--- config.mk ---
export PLATFORM = asap7
export DESIGN_NAME = muldiv_controller_flat
export DESIGN_NICKNAME = d
export VERILOG_FILES = /design/src/rtl/muldiv_controller_pkg.sv /design/src/rtl/muldiv_controller_if.sv /design/src/rtl/muldiv_iter.sv /design/src/rtl/muldiv_controller.sv /design/src/flat_wrapper.sv
export SDC_FILE = /design/constraint.sdc
export NUM_CORES = 1
export LEC_CHECK = 0
export ABC_AREA = 1
export BUFFER_PORTS_ARGS = -buffer_cell BUFx2_ASAP7_75t_R
export CELL_PAD_IN_SITES_DETAIL_PLACEMENT = 1
export CELL_PAD_IN_SITES_GLOBAL_PLACEMENT = 1
export CORE_MARGIN = 2
export CORE_UTILIZATION = 30
export CORNER = TC
export CTS_CLUSTER_SIZE = 28
export DETAILED_ROUTE_END_ITERATION = 7
export HOLD_SLACK_MARGIN = 2.0
export PLACE_DENSITY_LB_ADDON = 0.08
export SYNTH_ARGS = -nofsm -noshare
export SYNTH_HDL_FRONTEND = slang
export SYNTH_SLANG_ARGS = --single-unit
export TNS_END_PERCENT = 20
--- constraint.sdc ---
# times in ps, capacitances in fF
create_clock -name clock -period 760 [get_ports clock]
set_clock_uncertainty 15 [all_clocks]
set_input_delay 76 -clock clock [delete_from_list [all_inputs] [get_ports clock]]
set_output_delay 76 -clock clock [all_outputs]
set_load 1 [all_outputs]
--- src/rtl/muldiv_controller_pkg.sv ---
// Shared types for the HI/LO multiply/divide unit: op codes, FSM states, op classification.
package muldiv_controller_pkg;

  typedef enum logic [1:0] {
    MD_MULTU = 2'd0,
    MD_DIVU  = 2'd1,
    MD_MTHI  = 2'd2,
    MD_MTLO  = 2'd3
  } muldiv_op_t;

  typedef enum logic [1:0] {
    IDLE = 2'd0,
    MUL  = 2'd1,
    DIV  = 2'd2
  } muldiv_state_t;

  // True for ops that occupy the iterative datapath for WIDTH cycles.
  function automatic logic is_long_op(input muldiv_op_t op);
    return (op == MD_MULTU) || (op == MD_DIVU);
  endfunction

endpackage

--- src/rtl/muldiv_controller_if.sv ---
// Execute/decode-side connection to the HI/LO unit; master is the pipeline, slave is the unit.
interface muldiv_controller_if #(parameter int WIDTH = 32);
  import muldiv_controller_pkg::*;

  logic             e_start;
  muldiv_op_t       e_op;
  logic [WIDTH-1:0] e_a;
  logic [WIDTH-1:0] e_b;
  logic             d_use_hilo;
  logic             stall;
  logic             busy;
  logic             done;
  logic [WIDTH-1:0] hi;
  logic [WIDTH-1:0] lo;

  modport master (
    output e_start, e_op, e_a, e_b, d_use_hilo,
    input  stall, busy, done, hi, lo
  );

  modport slave (
    input  e_start, e_op, e_a, e_b, d_use_hilo,
    output stall, busy, done, hi, lo
  );

endinterface

--- src/rtl/muldiv_iter.sv ---
// One radix-2 iteration, purely combinational: shift-add multiply step and restoring divide step.
// acc holds the partial product / remainder, work holds the multiplier / dividend-quotient.
module muldiv_iter #(
  parameter int WIDTH = 32
) (
  input  logic [WIDTH-1:0] acc,
  input  logic [WIDTH-1:0] work,
  input  logic [WIDTH-1:0] opnd,
  output logic [WIDTH-1:0] mul_acc,
  output logic [WIDTH-1:0] mul_work,
  output logic [WIDTH-1:0] div_acc,
  output logic [WIDTH-1:0] div_work
);

  logic [WIDTH:0] mul_sum;
  logic [WIDTH:0] rem_shift;
  logic           borrow;

  always_comb begin
    // Multiply: add multiplicand when the low multiplier bit is set, then shift the pair right.
    mul_sum  = {1'b0, acc} + (work[0] ? {1'b0, opnd} : {(WIDTH+1){1'b0}});
    mul_acc  = mul_sum[WIDTH:1];
    mul_work = {mul_sum[0], work[WIDTH-1:1]};

    // Divide: bring in the next dividend bit, keep the difference only if it did not go negative.
    rem_shift = {acc, work[WIDTH-1]};
    borrow    = rem_shift < {1'b0, opnd};
    div_acc   = borrow ? rem_shift[WIDTH-1:0] : WIDTH'(rem_shift - {1'b0, opnd});
    div_work  = {work[WIDTH-2:0], ~borrow};
  end

endmodule

--- src/rtl/muldiv_controller.sv ---
// HI/LO unit beside the execute ALU: sequences MULTU/DIVU over WIDTH edges, handles MTHI/MTLO,
// owns HI/LO and raises stall while a decode-stage HI/LO user would see a stale result.
module muldiv_controller
  import muldiv_controller_pkg::*;
#(
  parameter int WIDTH = 32
) (
  input  logic              clock,
  input  logic              reset,
  muldiv_controller_if.slave bus
);

  localparam int CW = $clog2(WIDTH);

  muldiv_state_t    state, state_nxt;
  logic [CW-1:0]    count;
  logic [WIDTH-1:0] acc, work, opnd;
  logic [WIDTH-1:0] hi_q, lo_q;
  logic             done_q;
  logic             load, commit, mt_hi, mt_lo, last;
  logic [WIDTH-1:0] mul_acc, mul_work, div_acc, div_work;
  logic [WIDTH-1:0] step_acc, step_work;

  muldiv_iter #(.WIDTH(WIDTH)) u_iter (
    .acc      (acc),
    .work     (work),
    .opnd     (opnd),
    .mul_acc  (mul_acc),
    .mul_work (mul_work),
    .div_acc  (div_acc),
    .div_work (div_work)
  );

  assign last      = (count == CW'(WIDTH - 1));
  assign step_acc  = (state == DIV) ? div_acc  : mul_acc;
  assign step_work = (state == DIV) ? div_work : mul_work;

  always_ff @(posedge clock or posedge reset) begin
    if (reset) state <= IDLE;
    else       state <= state_nxt;
  end

  always_comb begin
    state_nxt = state;
    load      = 1'b0;
    commit    = 1'b0;
    mt_hi     = 1'b0;
    mt_lo     = 1'b0;
    case (state)
      IDLE: begin
        if (bus.e_start) begin
          case (bus.e_op)
            MD_MULTU: begin state_nxt = MUL; load = 1'b1; end
            MD_DIVU:  begin state_nxt = DIV; load = 1'b1; end
            MD_MTHI:  mt_hi = 1'b1;
            MD_MTLO:  mt_lo = 1'b1;
            default:  ;
          endcase
        end
      end
      MUL, DIV: begin
        // New starts are dropped here; the stall keeps a correct pipeline from issuing them.
        if (last) begin
          state_nxt = IDLE;
          commit    = 1'b1;
        end
      end
      default: state_nxt = IDLE;
    endcase
  end

  always_ff @(posedge clock or posedge reset) begin
    if (reset) begin
      count  <= '0;
      acc    <= '0;
      work   <= '0;
      opnd   <= '0;
      hi_q   <= '0;
      lo_q   <= '0;
      done_q <= 1'b0;
    end else begin
      done_q <= commit;
      if (load) begin
        count <= '0;
        acc   <= '0;
        work  <= (bus.e_op == MD_DIVU) ? bus.e_a : bus.e_b;
        opnd  <= (bus.e_op == MD_DIVU) ? bus.e_b : bus.e_a;
      end else if (state != IDLE) begin
        count <= count + CW'(1);
        acc   <= step_acc;
        work  <= step_work;
      end
      if (commit) begin
        hi_q <= step_acc;
        lo_q <= step_work;
      end
      if (mt_hi) hi_q <= bus.e_a;
      if (mt_lo) lo_q <= bus.e_a;
    end
  end

  assign bus.busy  = (state != IDLE);
  assign bus.done  = done_q;
  assign bus.hi    = hi_q;
  assign bus.lo    = lo_q;
  assign bus.stall = bus.d_use_hilo & (bus.busy | (bus.e_start & is_long_op(bus.e_op)));

endmodule

--- src/flat_wrapper.sv ---
// flat-port wrapper written by rule: the top's interface ports become plain ports
module muldiv_controller_flat import muldiv_controller_pkg::*;
#(
  parameter int WIDTH = 32
)
  (clock, reset, bus_e_start, bus_e_op, bus_e_a, bus_e_b, bus_d_use_hilo, bus_stall, bus_busy, bus_done, bus_hi, bus_lo);
  muldiv_controller_if #(.WIDTH(WIDTH)) bus_i ();
  input  logic clock;
  input  logic reset;
  input wire logic [$bits(bus_i.e_start)-1:0] bus_e_start;
  input wire logic [$bits(bus_i.e_op)-1:0] bus_e_op;
  input wire logic [$bits(bus_i.e_a)-1:0] bus_e_a;
  input wire logic [$bits(bus_i.e_b)-1:0] bus_e_b;
  input wire logic [$bits(bus_i.d_use_hilo)-1:0] bus_d_use_hilo;
  output wire logic [$bits(bus_i.stall)-1:0] bus_stall;
  output wire logic [$bits(bus_i.busy)-1:0] bus_busy;
  output wire logic [$bits(bus_i.done)-1:0] bus_done;
  output wire logic [$bits(bus_i.hi)-1:0] bus_hi;
  output wire logic [$bits(bus_i.lo)-1:0] bus_lo;
  assign bus_i.e_start = bus_e_start;
  assign bus_i.e_op = bus_e_op;
  assign bus_i.e_a = bus_e_a;
  assign bus_i.e_b = bus_e_b;
  assign bus_i.d_use_hilo = bus_d_use_hilo;
  assign bus_stall = bus_i.stall;
  assign bus_busy = bus_i.busy;
  assign bus_done = bus_i.done;
  assign bus_hi = bus_i.hi;
  assign bus_lo = bus_i.lo;
  muldiv_controller #(.WIDTH(WIDTH)) u_core (.clock(clock), .reset(reset), .bus(bus_i));
endmodule
Yosys cells after proc, flatten, opt, wreduce, memory -nomap -nowiden
Index checks and enable logic that the tools add are counted.
W data, S select, Z words.

operators by class
  add/sub/neg operators = 3
  magnitude comparators = 1
  equality and inequality tests = 9
  multiplexer cells = 31
  bitwise gates (word level) = 4
  reductions and logical operators = 10

operators with widths
  cell                   number
  $mux W32               14
  $add A32 B32 Y33       1
  $lt A33 B32 Y1         1
  $sub A32 B32 Y32       1
  $mux W1                11
  $mux W5                2
  $pmux W2 S2            2
  $reduce_bool A2 Y1     4
  $eq A2 B2 Y1 const B   3
  $add A5 B1 Y5 const B  1
  $eq A5 B5 Y1 const B   1
  $eq A2 B1 Y1 const B   2
  $logic_not A2 Y1       2
  $mux W2                2
  $reduce_or A2 Y1       2
  $ne A3 B1 Y1 const B   1
  $reduce_and A3 Y1      1
  $and A1 B1 Y1          2
  $ne A2 B1 Y1 const B   1
  $ne A2 B2 Y1 const B   1
  $logic_or A1 B1 Y1     1
  $not A1 Y1             1
  $or A1 B1 Y1           1

storage, ports and cells
  register bits = 168
  bits of input ports = 70
  output and inout port bits = 67
  logic and storage cells = 66

Depth between registers and ports, before layout
Gate-level depths: netlist of the first run.

  depth in word-level cells = 6
  depth in mapped cells = 16

Cells and area by module
From an unflattened synthesis of the first run, not the netlist that was laid out.

unflattened totals
  cell total of the unflattened synthesis = 2401
  area, all modules = 275.737 µm²

by module, submodules not included
  module             instances  cells each  area each (µm²)
  muldiv_controller  1          1335        166.897
  muldiv_iter        1          1066        108.840

Worst setup path before layout of the first run
OpenSTA, ideal clock, no wires.

  path kind = register -> register
  start = reg u_core.work[0]
  end = reg u_core.hi_q[15], in the netlist u_core.bus.hi[15]
  data arrival time = 378.6 ps
  setup slack = 338.1 ps
  cell stages (with the launch flop) = 15
  path buffers = 2
  clock period less this slack = 421.9 ps
  cells stage by stage = DFFASRHQNx1 > BUFx12f > BUFx6f > NOR2x1 > NAND2x1 > FAx1 > NAND3x1 > AOI21x1 > NAND2x2 > NAND2x2 > AOI21x1 > XOR2x2 > NOR2x1 > AOI21x1 > OAI21x1

on the way
  longest elaborated chain between the ends = 5

RTL lines
  item                    RTL line                 source
  start, declared         muldiv_controller.sv:17  logic [WIDTH-1:0] acc, work, opnd;
  start signal, assigned  muldiv_controller.sv:86  work <= (bus.e_op == MD_DIVU) ? bus.e_a : bus.e_b;
  start signal, assigned  muldiv_controller.sv:91  work <= step_work;
  $mux W32                muldiv_iter.sv:21        mul_sum = {1'b0, acc} + (work[0] ? {1'b0, opnd} : {(WIDTH+1){1'b0}});
  $add A32 B32 Y33        muldiv_iter.sv:21
  $mux W32                muldiv_controller.sv:35  assign step_acc = (state == DIV) ? div_acc : mul_acc;
  $mux W32                muldiv_controller.sv:93  if (commit) begin
  $mux W32                muldiv_controller.sv:97  if (mt_hi) hi_q <= bus.e_a;
  end signal, assigned    muldiv_controller.sv:94  hi_q <= step_acc;
  end signal, assigned    muldiv_controller.sv:97
  end, declared           muldiv_controller.sv:18  logic [WIDTH-1:0] hi_q, lo_q;

Every way passes these cells. The select of a mux whose other input is x is not followed.
A chain may end at the register's enable or synchronous reset.

Worst setup path after layout of the first run
  start = reg u_core.opnd[23]
  end = reg u_core.hi_q[11], in the netlist u_core.bus.hi[11]

on the way
  longest elaborated chain between the ends = 5

RTL lines
  item                    RTL line                 source
  start, declared         muldiv_controller.sv:17
  start signal, assigned  muldiv_controller.sv:87  opnd <= (bus.e_op == MD_DIVU) ? bus.e_b : bus.e_a;
  $lt A33 B32 Y1          muldiv_iter.sv:27        borrow = rem_shift < {1'b0, opnd};
  $mux W32                muldiv_iter.sv:28        div_acc = borrow ? rem_shift[WIDTH-1:0] : WIDTH'(rem_shift - {1'b0, opnd});
  $mux W32                muldiv_controller.sv:35
  $mux W32                muldiv_controller.sv:93
  $mux W32                muldiv_controller.sv:97

Every way passes these cells. The select of a mux whose other input is x is not followed.

==> flow_summary.ini, run 1 <==
[floorplan]
die_w_um = 32.5
core_um2 = 798
die-area_um2 = 1050
rows = 104
boundaryPins = 137
start_util_pct = 30.5
die_h_um = 32.5

[cts]
postCtsSetupBuffers = 0
root_buffer = BUFx8
cts.sinks = 168
tritoncts = built
htreeDepth = 4
clockBufferDepth = 2
clk_latency_ps = 94
cts_buffers = 17
clk_pin_slew_ps = 15

[detailed_routing]
post-route-drc-count = 0
routed-via-count = 19000
postRouteAntennaNets = 0
wl_per_cell_um = 3.03
drt_first_pass_iters = 5
drt-total-wl_mm = 7.97
drt-initial-drc-count = 435
via_per_inst = 7.23

[layout]
postLayoutCellArea_um2 = 273
fin_nets = 2426
drive_gt1_share_pct = 23.3
diodes = 0
fin_util_pct = 34.3
area_delta_synth_final_pct = 12.5

[place]
place.gp.congestion = 0.605
portBuffers = 136
placed_area_um2 = 261
dp_hpwl_mm = 6.41

[synthesis]
synth-warning-count = 1
postSynthAreaPerCell_um2 = 0.118
synth_top_area_share_pct = 26.2
synth.most_common_cell = INVx1
synth_area_um2 = 243
ys_top_cells_by_count = INVx1, NAND2x1, NOR2x1
synthFlopType = DFFASRHQNx1
synth.area.top_cells = DFFASRHQNx1, OAI21x1, NAND2x1, NOR2x1, AOI21x1
synthArstFlopShare_pct = 100
synth_top_area_cell = DFFASRHQNx1
seq_area_frac_synth_pct = 26.2
yosys.cell_types.count = 39
netlist_instances = 2051
synth-seq-cells = 168

[worst_setup_path]
cp-end-kind = flip-flop
required_ps = 801
reg2reg_slack_ps = 236
critPathKind = flip-flop to flip-flop
arrival_ps = 565
start_kind = flip-flop
cp_max_fo = 28

[grt]
grt_overflow_total = 0
grt_max_degree = 124
grt_first_pass_wirelength_mm = 11.4
grt_pass1_vias = 17400
grt.total_usage_pct = 9.07

[timing]
grt_setup_unrepaired = false
max_freq_ghz = 1.91
worstMarginPinSlew_ps = 284
finalCritPeriodShare_pct = 69.0
timing.final.max_slew_violations = 0
finalHoldViolations = 0
setup_violations = 0
slew_headroom_pct = 11.3
min_period_ps = 524
final.setup.tns_ps = 0

[power_and_ir_drop]
p_leak_nw = 189
ir_worst_vdd_v = 0.00216
p_per_area_nw_per_um2 = 10900

[outcome]
status = complete, no violations

[run]
max-cap-violations = 0

[worst_hold_path]
hp-class = input pin to asynchronous set/reset pin
[area by class of cell]
class,count,area (um^2)
fill,4862,524
multi-input combinational,1384,152
sequential,168,63.7
inverter,393,17.6
timing repair buffer,222,16.7
tap,261,7.61
tie,168,7.35
clock buffer,20,5.86
clock inverter,12,2.30
[placed cells by master (no fill, tap or decap), types with 9 or more instances in the layout]
cell type,Yosys,final
BUFx16f,0,16
XNOR2x2,26,26
BUFx2,72,197
AO21x1,83,83
XOR2x2,68,68
NOR2x2,14,14
OA21x2,87,87
AO32x1,27,27
OAI21x1,212,212
NOR2x1,216,216
NOR3x1,9,9
BUFx3,19,23
TIEHIx1,1,168
INVx1,374,370
AND2x2,56,56
NAND2x1,242,242
AOI22x1,39,39
NAND3x1,19,19
AND3x1,11,11
AO221x1,64,64
AOI21x1,160,160
DFFASRHQNx1,168,168
NAND2x2,17,17
INVx2,18,20
[cell families after synthesis]
logic type                 share of synthesized area (%)
AOI/OAI and AO/OA                                   32.8
and+or+nand+nor                                     23.1
buffers and inverters                               11.1
DFF                                                 26.2
xor gates and xnor gates                            6.57
adders and majority gates                          0.222
other                                             0.0180
[worst paths after layout]
path,start,to,cells past startpoint
min,reset,u_core.bus.lo[3]$_DFFE_PP0P_,3
max in group asynchronous,reset,u_core.acc[27]$_DFFE_PP0P_,4
min in group clock,bus_e_a[26],u_core.bus.hi[26]$_DFFE_PP0P_,3
max reg2reg,u_core.opnd[23]$_DFFE_PP0P_,u_core.bus.hi[11]$_DFFE_PP0P_,12
max,u_core.opnd[23]$_DFFE_PP0P_,u_core.bus.hi[11]$_DFFE_PP0P_,12
min reg2reg,u_core.bus.lo[28]$_DFFE_PP0P_,u_core.bus.lo[28]$_DFFE_PP0P_,1
[power by group]
part	leakage [nW]	total (mW)	internal, mW	switching (mW)
clock	10.8	0.304	0.173	0.131
combinational	149	2.10	0.817	1.29
sequential	28.8	0.584	0.428	0.156
[per-stage QoR]
| step | hold WS, ps | worst slack [ps] | power (mW) | std cells |
|---|---|---|---|---|
| final | 5.74 | 236 | 2.99 | 2628 |
| after global routing | 2.03 | 212 | 3.13 | 2628 |
| after CTS | 2.29 | 230 | 3.02 | 2616 |
| after detailed placement | 43.1 | 237 | 2.70 | 2535 |
| after global placement | 42.9 | 239 | 2.69 | 2535 |
| after floorplan | 41.1 | 211 | 2.39 | 2218 |
[layer usage]
metal	vias up	wire length, um	global-route usage, %	part of all wire [%]
M3	746	3740	17.6	47
M7	-	0	0	0
M2	11100	3560	22.3	45
M1	7062	-	-	-
M5	0	176	1.58	2.2
M4	121	497	2.61	6.2
M6	0	0	0	0
[flip-flops by register name, indices dropped and copies added, names as in the netlist]
name	count
u_core.acc	32
u_core.bus.hi	32
u_core.bus.lo	32
u_core.opnd	32
u_core.work	32
u_core.count	5
u_core.state	2
u_core.bus.done	1
[worst max-delay path: stages (launching register included)]
cell and delay (ps):
DFFASRHQNx1 95, XOR2x2 52, NOR2x1 18, INVx2 15, NOR2x2 16, AND2x2 23, AND2x2 22, INVx1 11
OAI21x1 56, BUFx3 73, OA21x2 41, AOI21x1 20, OAI21x1 18
[what timing repair did]
item,CTS,global route
endpoints found under the setup margin,0,0
endpoints found under the hold margin,62,12
gates resized for setup,0,0
hold buffers,49,12
Note: power is estimated with default switching activity, not from simulation.
==> run 2: changes to the inputs <==
--- a/config.mk
+++ b/config.mk
@@ -5,7 +5,7 @@
 export SDC_FILE = /design/constraint.sdc
 export NUM_CORES = 1
 export LEC_CHECK = 0
-export ABC_AREA = 1
+export ABC_AREA = 0
 export BUFFER_PORTS_ARGS = -buffer_cell BUFx2_ASAP7_75t_R
 export CELL_PAD_IN_SITES_DETAIL_PLACEMENT = 1
 export CELL_PAD_IN_SITES_GLOBAL_PLACEMENT = 1
==> constraint.sdc (replaced) <==
# times in ps, capacitances in fF
create_clock -name clock -period 430 [get_ports clock]
set_clock_uncertainty 15 [all_clocks]
set_input_delay 43 -clock clock [delete_from_list [all_inputs] [get_ports clock]]
set_output_delay 43 -clock clock [all_outputs]
set_load 1 [all_outputs]
==> run 2 against run 1 <==
  * The flow now finishes with violations (negative setup slack)
  * Non-clock buffer count rose by 405
  * Setup slack got worse by 290 ps
  * Cell count rose by 6.1%
  * Die area down 2.9%
  * Clock-buffer cell count rose by 3
  * Utilization up 4.4 points
  * Synthesized cell count decreased by 9.6%
  * Sequential cell count did not move
  * Total power grew 100%
==> flow_summary.ini, run 2 <==
[worst_setup_path]
rr_endpoint = u_core.acc[29]$_DFFE_PP0P_
max_stage_delay_ps = 66
arrival_ps = 530
cp-end-kind = flip-flop
crit_top_cell = AO211x2
start_kind = flip-flop
critPathKind = flip-flop to flip-flop
required_ps = 472
crit_chain = BUFx3 > OR2x2 > FAx1 > INVx1 > AO21x1 > AO221x1 > AO33x2 > AO211x2 > AO211x2 > AND3x1 > OR4x1 > OA211x2 > OAI22x1
reg2reg_slack_ps = -58
cp_max_fo = 4
reg2reg_depth = 13
reg2reg_from = u_core.work[0]$_DFFE_PP0P_
cp_slowest_cell = DFFASRHQNx1

[layout]
drive_gt1_share_pct = 49.9
diodes = 0
area_delta_synth_final_pct = 27.7
fin_cells = 2787
fin_nets = 2589
final_common_cell = BUFx3
final_cell_mix = BUFx3, BUFx2, INVx1

[floorplan]
core_um2 = 776
start_util_pct = 30.3
die_h_um = 32.0
die_w_um = 32.0
rows = 103
boundaryPins = 137
die-area_um2 = 1020

[detailed_routing]
route.m4.wl_um = 650
drt-total-wl_mm = 8.66
drt_first_pass_iters = 4
post-route-drc-count = 0
routed-via-count = 21600
drt-initial-drc-count = 553
wl_per_cell_um = 3.11
postRouteAntennaNets = 0
wl_m2_mm = 3.77
top_layer_used = M5
wl_m3_mm = 4.05
via_per_inst = 7.76

[timing]
timing.final.max_slew_violations = 0
finalHoldViolations = 0
slew_headroom_pct = 34.1
finalCritPeriodShare_pct = 113
final.setup.worst_slack_ps = -57.7
min_period_ps = 488
max_freq_ghz = 2.05
grt_setup_unrepaired = true
holdWs_ps = 9.55
worstMarginPinSlew_ps = 211
setup_violations = 63

[synthesis]
synth-seq-cells = 168
synth.most_common_cell = INVx1
synth-warning-count = 1
synthFlopType = DFFASRHQNx1
netlist_instances = 1855
synth_area_um2 = 235
yosys.cell_types.count = 53
synthArstFlopShare_pct = 100
synth.area.top_cells = DFFASRHQNx1, XNOR2x2, OA211x2, AO21x1, AND2x2
ys_top_cells_by_count = INVx1, DFFASRHQNx1, AO21x1
postSynthAreaPerCell_um2 = 0.127
synth_top_area_share_pct = 27.1
synth_top_area_cell = DFFASRHQNx1
seq_area_frac_synth_pct = 27.1

[cts]
root_buffer = BUFx8
cts.sinks = 168
clk_pin_slew_ps = 14
htreeDepth = 4
clk_latency_ps = 87
tritoncts = built
cts_buffers = 17
clockBufferDepth = 2

[place]
dp_hpwl_mm = 6.65
portBuffers = 136
place.gp.congestion = 0.581
place_inst = 2619

[grt]
grt_first_pass_wirelength_mm = 12.3
grt_max_degree = 80
grt_pass1_vias = 19200
grt.total_usage_pct = 9.82
grt_overflow_total = 0

[outcome]
status = finished, violations left
violations = negative setup slack

[worst_hold_path]
holdPathEnd = u_core.bus.hi[7]$_DFFE_PP0P_
worstHoldStart = bus_e_a[7]
hp-class = input pin to flip-flop
hold_depth = 4

[run]
max-cap-violations = 0

[power_and_ir_drop]
ir_worst_vdd_v = 0.00522
p_leak_nw = 244
p_per_area_nw_per_um2 = 20400
-- run 2: cell count changes after synthesis, moves of 43 or more --
cell,before,now
AO21x1,83,126
AND2x2,56,121
AND3x1,11,84
INVx1,374,226
OAI21x1,212,24
XNOR2x2,26,113
OA21x2,87,41
NAND2x1,242,85
OA211x2,1,118
BUFx2,72,118
AOI21x1,160,79
OR2x2,3,67
XOR2x2,68,17
NOR2x1,216,70
-- run 2: kinds of logic after synthesis --
logic type | Yosys count | share of synthesized area, %
AND/OR/NAND/NOR | 538 | 21.0
buffers and inverters | 383 | 9.57
flip-flops | 168 | 27.1
AO/OA/AOI/OAI | 599 | 31.3
other | 1 | 0.0186
XOR/XNOR | 135 | 9.25
adder cells (fa/ha/maj) | 31 | 1.80
-- run 2: how the worst max path moves through the flow --
stage / from / endpoint / cells past startpoint
5_1_grt: u_core.work[0]$_DFFE_PP0P_ / u_core.acc[29]$_DFFE_PP0P_ / 13
3_3_place_gp: u_core.work[0]$_DFFE_PP0P_ / u_core.acc[29]$_DFFE_PP0P_ / 12
4_1_cts: u_core.work[0]$_DFFE_PP0P_ / u_core.acc[29]$_DFFE_PP0P_ / 13
6_report: u_core.work[0]$_DFFE_PP0P_ / u_core.acc[29]$_DFFE_PP0P_ / 13
3_5_place_dp: u_core.work[0]$_DFFE_PP0P_ / u_core.acc[29]$_DFFE_PP0P_ / 12
2_1_floorplan: u_core.work[0]$_DFFE_PP0P_ / u_core.acc[29]$_DFFE_PP0P_ / 17
-- run 2: area by class of cell --
type / count / area [um^2]
clock buffers: 23 / 6.31
clock inverters: 8 / 0.744
fillers: 4907 / 477
inverters: 231 / 10.3
multi-input cells: 1304 / 150
flip-flops and latches: 168 / 63.7
well taps: 258 / 7.52
tie cells: 168 / 7.35
repair buffers: 627 / 54.0
-- run 2: per-layer routing --
layer / GRT usage, % / vias up
M4: 2.31 / 118
M5: 1.87 / 0
M2: 24.6 / 12700
M3: 19.0 / 1128
M6: 0 / 0
M1: - / 7711
M7: 0 / -
-- run 2: what timing repair did --
item,CTS,global route
resized for setup,17,28
setup buffers,15,4
pin swaps,25,32
setup endpoints to repair,66,66
cloned,1,1
hold buffers,117,0
hold endpoints to repair,143,0
-- run 2: report_power, final --
part | total, mW | switching (mW) | internal, mW | leakage, nW
Clock | 0.535 | 0.217 | 0.317 | 10.7
Combinational | 4.60 | 2.17 | 2.43 | 204
Sequential | 0.972 | 0.185 | 0.786 | 29.5
Total | 6.10 | 2.57 | 3.53 | 244
-- run 2: stage by stage --
step                cell area (um^2)  setup slack [ps]  power, mW  setup TNS [ps]  utilization (%)
floorplan                        243              -136       4.16           -2698                -
global placement                 280             -53.1       5.41           -1724             36.1
detailed placement               280             -56.8       5.42           -1909             36.1
CTS                              298             -53.5       6.07           -1746             38.4
global route                     300             -68.2       6.33           -2291             38.6
finish                           300             -57.7       6.10           -1707             38.6
-- run 2: critical path: cells and delay by family (launching register included) --
family | cells | cell delay (ps)
buffers and inverters | 2 | 52
AOI/OAI and AO/OA | 7 | 221
and+or+nand+nor | 3 | 78
adders and majority gates | 1 | 30
DFF | 1 | 66
==> run 3: changes to the inputs <==
--- a/config.mk
+++ b/config.mk
@@ -5,7 +5,7 @@
 export SDC_FILE = /design/constraint.sdc
 export NUM_CORES = 1
 export LEC_CHECK = 0
-export ABC_AREA = 0
+export ABC_AREA = 1
 export BUFFER_PORTS_ARGS = -buffer_cell BUFx2_ASAP7_75t_R
 export CELL_PAD_IN_SITES_DETAIL_PLACEMENT = 1
 export CELL_PAD_IN_SITES_GLOBAL_PLACEMENT = 1
==> run 3 against run 2 <==
  * The run still ends with negative setup slack unresolved
  * Utilization shrank 1.2 points
  * Worst hold slack got worse by 1.7 ps
  * Cell count up 4.6%
  * Wire length fell by 4.6%
  * Global-route usage fell by 0.41 points
  * Sequential cell count unchanged
  * Register-to-register slack improved by 54 ps
  * Combinational power down 8.5%
  * Largest cell class unchanged
==> flow_summary.ini, run 3 (synthesis gave the netlist of run 1 again) <==
[detailed_routing]
drt-initial-drc-count = 368
via_per_inst = 7.04
drt-total-wl_mm = 8.26
post-route-drc-count = 0
routed-via-count = 20500
postRouteAntennaNets = 0
drt_first_pass_iters = 4
wl_per_cell_um = 2.83

[grt]
grt.total_usage_pct = 9.41
grt_first_pass_wirelength_mm = 12.0
grt_pass1_vias = 19100
grt_max_degree = 68
grt_overflow_total = 0

[timing]
finalCritPeriodShare_pct = 101
setup_violations = 4
holdWs_ps = 7.87
slew_headroom_pct = 40.1
finalHoldViolations = 0
timing.final.max_slew_violations = 0
worstMarginPinSlew_ps = 192
min_period_ps = 434
final.setup.worst_slack_ps = -3.65
final.setup.tns_ps = -9.50
max_freq_ghz = 2.31
grt_setup_unrepaired = true

[worst_setup_path]
crit_top_cell = NOR2x1
cp_slowest_cell = DFFASRHQNx1
path_buf_inv = 2
cp_max_fo = 12
critPathTopFamily = simple AND/OR/NAND/NOR gates
start_kind = flip-flop
required_ps = 472
cp-end-kind = flip-flop
path_depth = 13
crit_chain = BUFx6f > BUFx12f > NOR2x1 > XOR2x2 > AND2x2 > NAND2x1 > NOR2x1 > AND2x2 > OAI21x1 > AO21x1 > AOI21x1 > NOR2x1 > OAI21x1
reg2reg_depth = 13
arrival_ps = 476
critPathKind = flip-flop to flip-flop
max_stage_delay_ps = 62

[layout]
fin_nets = 2713
diodes = 0
final_cell_mix = INVx1, BUFx2, NAND2x1
area_delta_synth_final_pct = 22.9
drive_gt1_share_pct = 32.3
postLayoutCellArea_um2 = 299
final_common_cell = INVx1

[cts]
cts_buffers = 17
tritoncts = built
root_buffer = BUFx8
clockBufferDepth = 2
clk_pin_slew_ps = 15
cts.sinks = 168
htreeDepth = 4
clk_latency_ps = 84

[floorplan]
start_util_pct = 30.5
boundaryPins = 137
die-area_um2 = 1050
die_h_um = 32.5
rows = 104
core_um2 = 798
die_w_um = 32.5

[power_and_ir_drop]
p_leak_nw = 225
ir_worst_vdd_v = 0.00423
p_per_area_nw_per_um2 = 19100
total_power_mw = 5.72

[worst_hold_path]
hold_depth = 5
hp-class = input pin to flip-flop

[outcome]
violations = negative setup slack
status = finished, violations left

[place]
portBuffers = 136
dp_hpwl_mm = 6.58
place.gp.congestion = 0.624
placed_area_um2 = 275

[run]
max-cap-violations = 0
## run 3: changes by cell type in the layout (fill, tap and decap cells not counted), moves of 46 or more
cell	change
AND3x1	-73
OR2x2	-64
INVx1	+143
AOI21x1	+81
AND2x2	-57
BUFx3	-168
NOR2x1	+138
XOR2x2	+51
OAI21x1	+188
NAND2x1	+151
XNOR2x2	-87
OA21x2	+46
OA211x2	-117
BUFx2	+66
## run 3: path summary, 6_finish.rpt
path	to	from	slack [ps]
min in group asynchronous	u_core.work[26]$_DFFE_PP0P_	reset	18
min reg2reg	u_core.bus.lo[3]$_DFFE_PP0P_	u_core.bus.lo[3]$_DFFE_PP0P_	43
max in group asynchronous	u_core.acc[10]$_DFFE_PP0P_	reset	237
max reg2reg	u_core.acc[27]$_DFFE_PP0P_	u_core.work[0]$_DFFE_PP0P_	-4
min	u_core.bus.hi[2]$_DFFE_PP0P_	bus_e_a[2]	8
max	u_core.acc[27]$_DFFE_PP0P_	u_core.work[0]$_DFFE_PP0P_	-4
## run 3: where the power goes
| part | switching (mW) | internal, mW |
|---|---|---|
| registers | 0.216 | 0.756 |
| logic | 2.45 | 1.76 |
| clock network | 0.215 | 0.315 |
| total | 2.88 | 2.83 |
## run 3: timing repair
item                                   in CTS  in global routing
endpoints found under the hold margin     197                  1
hold buffers                              182                  1
setup buffers                              10                  1
gates cloned                                1                  0
pin swaps                                  12                 18
setup endpoints to repair                  43                 58
gates resized for setup                    22                  8
## run 3: through the flow
step / setup WS [ps] / utilization, % / std cells
after global routing: -19.3 / 37.4 / 2914
after detailed placement: -21.6 / 34.5 / 2688
after floorplan: 8.09 / - / 2218
after CTS: -3.76 / 37.4 / 2912
final: -3.65 / 37.4 / 2914
after global placement: -19.1 / 34.5 / 2688
## run 3: area by class of cell
cell class              instances  area [um^2]
clock inverters                 8        0.962
multi-input cells            1384          153
tie cells                     168         7.35
clock buffers                  23         6.28
repair buffers                509         41.7
fillers                      5135          499
inverters                     393         17.7
flip-flops and latches        168         63.7
well taps                     261         7.61
## run 3: routing by layer
layer / routed length (um) / GRT usage (%)
M2: 3540 / 22.6
M3: 4020 / 19.2
M4: 524 / 2.11
M5: 171 / 1.64
M6: 0 / 0
M7: 0 / 0
## run 3: tightest hold or removal path, stage by stage
cell,delay (ps)
BUFx2,15
BUFx2,22
BUFx2,21
AOI22x1,11
OAI21x1,8
